**config.mk**
```make
export PLATFORM = asap7
export DESIGN_NAME = shift_sequencer
export DESIGN_NICKNAME = d
export VERILOG_FILES = /design/src/rtl/shift_seq_pkg.sv /design/src/rtl/shift_sequencer_auto_tick.sv /design/src/rtl/shift_sequencer.sv
export SDC_FILE = /design/constraint.sdc
export NUM_CORES = 1
export LEC_CHECK = 0
export BUFFER_PORTS_ARGS = -buffer_cell BUFx2_ASAP7_75t_R
export CORE_ASPECT_RATIO = 1.2
export CORE_MARGIN = 1.2
export CORE_UTILIZATION = 39
export CORNER = BC
export CTS_CLUSTER_SIZE = 8
export DETAILED_ROUTE_END_ITERATION = 8
export PLACE_DENSITY = 0.65
export SYNTH_ARGS = -nofsm -noshare
export SYNTH_HDL_FRONTEND = slang
export SYNTH_SLANG_ARGS = --single-unit
```
**constraint.sdc**
```tcl
# times in ps, capacitances in fF
create_clock -name clk -period 160 [get_ports clk]
set_input_delay 48 -clock clk [delete_from_list [all_inputs] [get_ports clk]]
set_output_delay 48 -clock clk [all_outputs]
set_load 2 [all_outputs]
```
**src/rtl/shift_seq_pkg.sv**
```systemverilog
// shift_seq_pkg: shared FSM state and shift-direction encodings for shift_sequencer.
package shift_seq_pkg;
  typedef enum logic [1:0] {IDLE, LOAD, SHIFT} state_t;
  localparam logic DIR_LEFT = 1'b0;
  localparam logic DIR_RIGHT = 1'b1;
endpackage

```
**src/rtl/shift_sequencer_auto_tick.sv**
```systemverilog
// auto_tick: idle-time period counter emitting a one-cycle expiry pulse (SHIFT_SEQ_AUTOSCROLL_EN only).
module auto_tick #(
  parameter int PERIOD = 50_000_000
) (
  input  logic clk,
  input  logic rst,
  input  logic i_en,
  input  logic i_run,
  output logic o_tick
);
  localparam int CW = $clog2(PERIOD + 1);
  logic [CW-1:0] r_cnt;
  assign o_tick = i_en && i_run && (r_cnt == CW'(PERIOD - 1));
  always_ff @(posedge clk) begin
    if (rst || !i_en) r_cnt <= '0;
    else if (i_run) r_cnt <= o_tick ? '0 : r_cnt + 1'b1;
  end
endmodule

```
**src/rtl/shift_sequencer.sv**
```systemverilog
// shift_sequencer: sequences load/shift pulses for a display shift register with digit-offset limits.
// Optional auto-scroll is built only when SHIFT_SEQ_AUTOSCROLL_EN is defined.
module shift_sequencer
  import shift_seq_pkg::*;
#(
  parameter int WIDTH = 20,
  parameter int STEP = 4,
  parameter int MAX_OFS = 4,
  parameter int AUTO_PERIOD = 50_000_000
) (
  input  logic                    clk,
  input  logic                    rst,
  input  logic                    load_req,
  input  logic [WIDTH-1:0]        load_val,
  input  logic                    left_req,
  input  logic                    right_req,
  input  logic                    auto_en,
  output logic                    sr_en,
  output logic                    sr_dir,
  output logic                    sr_load,
  output logic [WIDTH-1:0]        sr_num,
  output logic                    busy,
  output logic signed [3:0]       offset,
  output logic                    limit_hit
);
  localparam int SW = $clog2(STEP + 1);
  localparam logic signed [3:0] MAX = 4'(MAX_OFS);
  localparam logic signed [3:0] MIN = -MAX;
  state_t r_state, w_next;
  logic [WIDTH-1:0] r_held;
  logic signed [3:0] r_ofs;
  logic [SW-1:0] r_step;
  logic r_dir, r_limit;
  logic w_tick, w_idle, w_user, w_load, w_left, w_right, w_acc_l, w_acc_r, w_lim, w_last;
`ifdef SHIFT_SEQ_AUTOSCROLL_EN
  auto_tick #(.PERIOD(AUTO_PERIOD)) u_tick (
    .clk(clk), .rst(rst), .i_en(auto_en), .i_run(r_state == IDLE), .o_tick(w_tick)
  );
`else
  logic w_unused_auto;
  assign w_unused_auto = auto_en;
  assign w_tick = 1'b0;
`endif
  // user requests always win over an auto-scroll expiry in the same cycle
  always_comb begin
    w_idle  = r_state == IDLE;
    w_user  = load_req | left_req | right_req;
    w_load  = w_idle & (load_req | (w_tick & !w_user & (r_ofs == MAX)));
    w_left  = w_idle & ((left_req & !right_req & !load_req) | (w_tick & !w_user & (r_ofs != MAX)));
    w_right = w_idle & right_req & !left_req & !load_req;
    w_acc_l = w_left & (r_ofs < MAX);
    w_acc_r = w_right & (r_ofs > MIN);
    w_lim   = (w_left & !w_acc_l) | (w_right & !w_acc_r);
    w_last  = r_step == SW'(STEP - 1);
    w_next  = w_idle ? (w_load ? LOAD : (w_acc_l | w_acc_r) ? SHIFT : IDLE)
            : r_state == LOAD ? IDLE : (w_last ? IDLE : SHIFT);
  end
  always_ff @(posedge clk) begin
    if (rst) begin
      r_state <= IDLE;
      r_held  <= '0;
      r_ofs   <= '0;
      r_step  <= '0;
      r_dir   <= DIR_LEFT;
      r_limit <= 1'b0;
    end else begin
      r_state <= w_next;
      r_limit <= w_lim;
      if (w_idle && load_req) r_held <= load_val;
      if (w_load) r_ofs <= '0;
      if (w_acc_l || w_acc_r) r_dir <= w_acc_r ? DIR_RIGHT : DIR_LEFT;
      if (r_state == SHIFT) begin
        r_step <= w_last ? '0 : r_step + 1'b1;
        if (w_last) r_ofs <= (r_dir == DIR_RIGHT) ? r_ofs - 4'sd1 : r_ofs + 4'sd1;
      end
    end
  end
  assign sr_en     = r_state == SHIFT;
  assign sr_load   = r_state == LOAD;
  assign busy      = r_state != IDLE;
  assign sr_dir    = r_dir;
  assign sr_num    = r_held;
  assign offset    = r_ofs;
  assign limit_hit = r_limit;
endmodule

```
==> impl_metrics.py, run 1 <==
metrics = {
    "logic_synthesis": {
        "synth_fa_ha_area_frac": 0.0110,
        "ys_seq_elements": 31,
        "synthCells": 134,
        "synth_compound_area_frac": 0.233,
        "synth_top_area_cell": "DFFHQNx1",
        "synth.net_count": 161,
        "syn_avg_cell_area_um2": 0.138,
        "synth_top_area_share": 0.488,
        "synth_comb_area_leader": "compound AO/OA/AOI/OAI gates",
        "syn_area_um2": 18.5,
        "synth_warnings": 1,
        "yosysSeqAreaShare": 0.488,
        "synth-xor-area-share": 0.0260,
        "synth_top_cells_by_area": "DFFHQNx1 49%, AO22x1 14%, INVx1 7.8%",
        "synth_simple_gate_area_share": 0.134,
        "ys_types": 28,
    },
    "routing": {
        "wl_per_cell_um": 1.48,
        "vias": 1393,
        "drt_iter0_drc": 10,
        "first_pass_iters": 2,
        "antenna_left": 0,
        "wl_um": 391,
        "viasPerCell": 5.26,
        "drc": 0,
    },
    "global_routing": {
        "grt_max_degree": 22,
        "overflow": 0,
        "grt_pass1_vias": 1450,
        "grtUsageTotal": 0.0590,
        "grt_first_pass_wirelength_um": 638,
    },
    "sta": {
        "fin_hold_ws_ps": 19.9,
        "min_period_ps": 178,
        "tightest_slew_ps": 42.8,
        "fmax_ghz": 5.63,
        "drv_slew": 0,
        "fin_ws_ps": -17.6,
        "timing.final.crit_share": 1.11,
        "setup_violations": 3,
        "final_hold_viol_count": 0,
        "rsz0062_at_grt": "yes",
        "slew_headroom": 0.866,
        "finClkSkew_ps": 2.68,
    },
    "run_status": {
        "status": "finished with violations",
        "violations": "negative setup slack",
    },
    "floorplanning": {
        "die_w_um": 8.69,
        "initial_utilization": 0.409,
        "boundaryPins": 55,
        "fp.dieH_um": 9.95,
        "die-area_um2": 86.5,
        "coreArea_um2": 45.3,
        "rows": 27,
    },
    "cts": {
        "clk_path_buf_depth": 2,
        "htree_levels": 2,
        "cts_hold_buffers": 0,
        "cts_tree": "built",
        "cts.sinks": 31,
        "numCtsBuffers": 5,
        "path_clk_slew_ps": 23,
        "cts_root_buf": "BUFx2",
        "worstSkewPairLatency_ps": 37,
    },
    "final_layout": {
        "finalNetCount": 237,
        "drive_above_1_share": 0.512,
        "fillers": 253,
        "fin_util": 0.592,
        "syn_to_final_growth_pct": 44.7,
        "n_antenna_cell": 0,
    },
    "placement": {
        "port-buffer-count": 53,
        "detailedPlacementHpwl_um": 301,
        "place.gp.congestion": 0.492,
    },
    "setup_path": {
        "critPathCaptureType": "output port",
        "critPathArrivalTime_ps": 130,
        "critPathKind": "flip-flop to output port",
        "startpoint_type": "flip-flop",
        "cp_data_required_time_ps": 112,
        "cp_max_fo": 4,
    },
    "power_and_ir_drop": {
        "power_density_nw_per_um2": 26000,
        "power_uw": 696,
        "ir_drop_v": 0.00644,
        "p_leak_uw": 0.0172,
    },
    "flow_run": {
        "drv_cap": 0,
    },
    "hold_path": {
        "hp-class": "primary input to flip-flop",
    },
}
-- Yosys cell counts --
cell      number
FAx1           1
AO21x1         2
NOR2x1         3
BUFx4f         1
OAI21x1        3
OA211x2        2
OR4x1          1
OR3x4          1
AND3x1         2
AO22x2         1
AO21x2         1
BUFx6f         1
INVx4          1
XOR2x2         1
OR2x2          1
AND4x2         2
NAND2x1        2
AO22x1        20
OA21x2         1
XNOR2x2        2
AND2x2         7
BUFx2          3
AND2x4         2
DFFHQNx1      31
AO32x1         2
INVx1         33
AND4x1         4
AOI21x1        3
-- flip-flops by register name (all words and copies together), names as in the netlist --
register	flops
sr_num	20
offset	4
sr_dir	1
r_state	2
r_step	3
limit_hit	1
-- cells by family after synthesis --
kind of cell	after synthesis
simple gates	25
xor+xnor	3
flops	31
buf+inv	39
compound gates	35
fa+ha+maj	1
-- metrics by stage --
step           TNS (ps)  setup slack (ps)  instance area, um^2  instances
4_1_cts           -50.2             -17.4                 26.2        259
3_5_place_dp          0              3.84                 24.1        242
6_report          -49.0             -17.6                 26.8        265
5_1_grt           -69.0             -24.5                 26.8        265
2_1_floorplan         0              8.78                 18.5        134
3_3_place_gp          0              4.14                 24.1        242
-- cell usage in the layout, fill, tap and decap left out, drive strengths merged --
| cell type | count |
|---|---|
| AND2 | 9 |
| AND3 | 2 |
| AND4 | 6 |
| AO21 | 3 |
| AO22 | 21 |
| AO32 | 2 |
| AOI21 | 3 |
| BUF | 82 |
| DFFHQN | 31 |
| FA | 1 |
| INV | 34 |
| NAND2 | 2 |
| NOR2 | 3 |
| OA21 | 1 |
| OA211 | 2 |
| OAI21 | 3 |
| OR2 | 1 |
| OR3 | 1 |
| OR4 | 1 |
| XNOR2 | 2 |
| XOR2 | 1 |
-- worst max-delay path, stage by stage, from the launching register on --
cell      delay (ps)
DFFHQNx1          48
BUFx3             19
AND2x4            14
BUFx6f            11
-- report_power, final --
part,internal (uW),switching (uW)
clock,155,105
sequential,314,6.76
combinational,62.6,53.5
total,531,165
-- layer usage --
| layer | track usage | share of wire | routed length [um] | vias up |
|---|---|---|---|---|
| M1 | - | - | - | 591 |
| M2 | 0.105 | 0.35 | 136 | 690 |
| M3 | 0.117 | 0.47 | 182 | 78 |
| M4 | 0.0363 | 0.11 | 42 | 34 |
| M5 | 0.0319 | 0.077 | 30 | 0 |
| M6 | 0 | 0 | 0 | 0 |
| M7 | 0 | 0 | 0 | - |
-- final timing paths --
check | start | to | slack (ps) | cells after the start
worst max-delay path | r_state[1] | sr_load | -18 | 3
worst min-delay path | rst | r_state[1] | 20 | 2
worst max register to register | r_state[1] | r_step[1] | 3 | 5
worst min register to register | sr_num[12] | sr_num[12] | 45 | 2
-- repair_timing --
action	CTS	global route
endpoints found under the hold margin	0	0
setup buffers	9	8
gates resized for setup	12	2
endpoints found under the setup margin	8	11
pin swaps	1	5
-- cell type report --
| class | count | area [um^2] | share of cell area |
|---|---|---|---|
| tap | 54 | 1.57 | 0.0587 |
| inverter | 34 | 1.57 | 0.0587 |
| clock buffer | 8 | 1.04 | 0.0386 |
| timing repair buffer | 74 | 6.04 | 0.225 |
| sequential | 31 | 9.04 | 0.337 |
| multi-input combinational | 64 | 7.55 | 0.282 |
Note: power is estimated with default switching activity, not from simulation.
==> run 2, diff against run 1 <==
- SETUP_SLACK_MARGIN: unset -> 10.0
==> run 2 against run 1 <==
Compared with the run above:
- the flow still finishes with violations (negative setup slack)
- sequential share of layout area down 0.49 points
- clock skew down 0.37 ps
- die area unchanged
- largest cell class unchanged
- largest power group unchanged
==> impl_metrics.py, run 2 (synthesis results as in run 1) <==
metrics = {
    "final_layout": {
        "final_common_cell": "BUFx3",
        "syn_to_final_growth_pct": 48.0,
        "final_cell_area_um2": 27.4,
        "fillers": 217,
        "final_cell_mix": "47 x BUFx3, 30 x BUFx2, 26 x INVx1, 26 x DFFHQNx1, 20 x AO22x1",
        "n_antenna_cell": 0,
        "multi_input_area_um2": 7.55,
        "finalNetCount": 239,
        "largest_reg_flops": 20,
        "regArea_um2": 9.11,
        "drive_above_1_share": 0.559,
    },
    "placement": {
        "detailedPlacementHpwl_um": 292,
        "port-buffer-count": 53,
        "place.gp.congestion": 0.519,
        "place_area_um2": 24.1,
    },
    "hold_path": {
        "whs_path_depth": 2,
        "holdCritStartpoint": "load_val[1]",
        "hp-class": "primary input to flip-flop",
        "hold_end": "sr_num[1]",
    },
    "power_and_ir_drop": {
        "p_leak_uw": 0.0183,
        "ir_drop_v": 0.00529,
        "power_density_nw_per_um2": 25500,
    },
    "setup_path": {
        "cp_max_fo": 6,
        "path_cells": "AND2x4 > INVx4 > BUFx6f",
        "cp_data_required_time_ps": 112,
        "worst_path_max_delay_cell": "DFFHQNx2",
        "r2r-start": "offset[0]",
        "rr_worst_depth": 5,
        "critPathKind": "flip-flop to output port",
        "startpoint_type": "flip-flop",
        "critPathArrivalTime_ps": 128,
        "critPathCaptureType": "output port",
        "timing.rr.end": "offset[2]",
        "regToRegSetupSlack_ps": 8,
        "slowest_delay_ps": 54,
    },
    "global_routing": {
        "grt_max_degree": 22,
        "grt_pass1_vias": 1467,
        "overflow": 0,
        "grt_first_pass_wirelength_um": 610,
        "grtUsageTotal": 0.0553,
    },
    "cts": {
        "cts_tree": "built",
        "cts.sinks": 31,
        "cts_hold_buffers": 0,
        "worstSkewPairLatency_ps": 37,
        "cts_root_buf": "BUFx2",
        "clk_path_buf_depth": 2,
        "htree_levels": 2,
        "path_clk_slew_ps": 22,
        "numCtsBuffers": 5,
    },
    "sta": {
        "tightest_slew_ps": 28.8,
        "min_period_ps": 176,
        "final_hold_viol_count": 0,
        "rsz0062_at_grt": "yes",
        "drv_slew": 0,
        "fin_hold_ws_ps": 20.5,
        "setup_violations": 3,
        "slew_headroom": 0.910,
        "fmax_ghz": 5.67,
        "fin_ws_ps": -16.3,
        "finClkSkew_ps": 2.31,
        "timing.final.crit_share": 1.10,
    },
    "floorplanning": {
        "fp.dieH_um": 9.95,
        "die_w_um": 8.69,
        "boundaryPins": 55,
        "die-area_um2": 86.5,
        "rows": 27,
        "coreArea_um2": 45.3,
        "initial_utilization": 0.409,
    },
    "routing": {
        "antenna_left": 0,
        "wl_per_cell_um": 1.44,
        "drt_iter0_drc": 14,
        "drc": 0,
        "viasPerCell": 5.22,
        "wl_um": 385,
        "vias": 1394,
        "first_pass_iters": 2,
    },
    "flow_run": {
        "drv_cap": 0,
    },
    "run_status": {
        "status": "finished with violations",
        "violations": "negative setup slack",
    },
}
## run 2: cell count changes in the layout (fill, tap and decap cells not counted), sizes merged
cell / previous run / this run
BUF: 82 / 84
## run 2: where the power goes
group	switching, uW	total (uW)	internal, uW
Combinational	52.7	118	65.3
Clock	105	259	155
Sequential	8.01	322	314
## run 2: layout make-up
class,instances,area share
flip-flops and latches,31,0.332
multi-input cells,64,0.275
repair buffers,76,0.238
inverters,34,0.0595
well taps,54,0.0574
clock buffers,8,0.0377
## run 2: how the worst max path moves through the flow
stage,end,from
final,busy,r_state[1]
after global routing,sr_en,r_state[1]
after CTS,busy,r_state[1]
after detailed placement,sr_num[11],load_req
after global placement,sr_num[4],load_req
after floorplan,offset[3],r_state[1]
## run 2: critical path: cells and delay by family (launching register included)
kind,cells,cell delay (ps)
AND/OR/NAND/NOR,1,21
flip-flops,1,54
buffers and inverters,2,16
## run 2: per-layer routing
| layer | global-route usage | vias up | routed length, um |
|---|---|---|---|
| M2 | 0.102 | 702 | 149 |
| M5 | 0.0221 | 0 | 18 |
| M6 | 0 | 0 | 0 |
| M3 | 0.107 | 75 | 177 |
| M4 | 0.0405 | 22 | 40 |
| M1 | - | 595 | - |
| M7 | 0 | - | 0 |
## run 2: what timing repair did
action,in CTS,in global routing
pin swaps,7,7
resized for setup,24,22
setup endpoints to repair,9,34
setup buffers,12,5
## run 2: per-stage QoR
stage	TNS [ps]	utilization	setup WS (ps)	total power, uW	std cells
3_3_place_gp	0	0.532	4.50	436	242
2_1_floorplan	0	-	10.1	395	134
3_5_place_dp	0	0.532	4.43	437	242
5_1_grt	-68.6	0.606	-21.9	719	267
4_1_cts	-50.4	0.588	-18.1	696	262
6_report	-46.8	0.606	-16.3	700	267
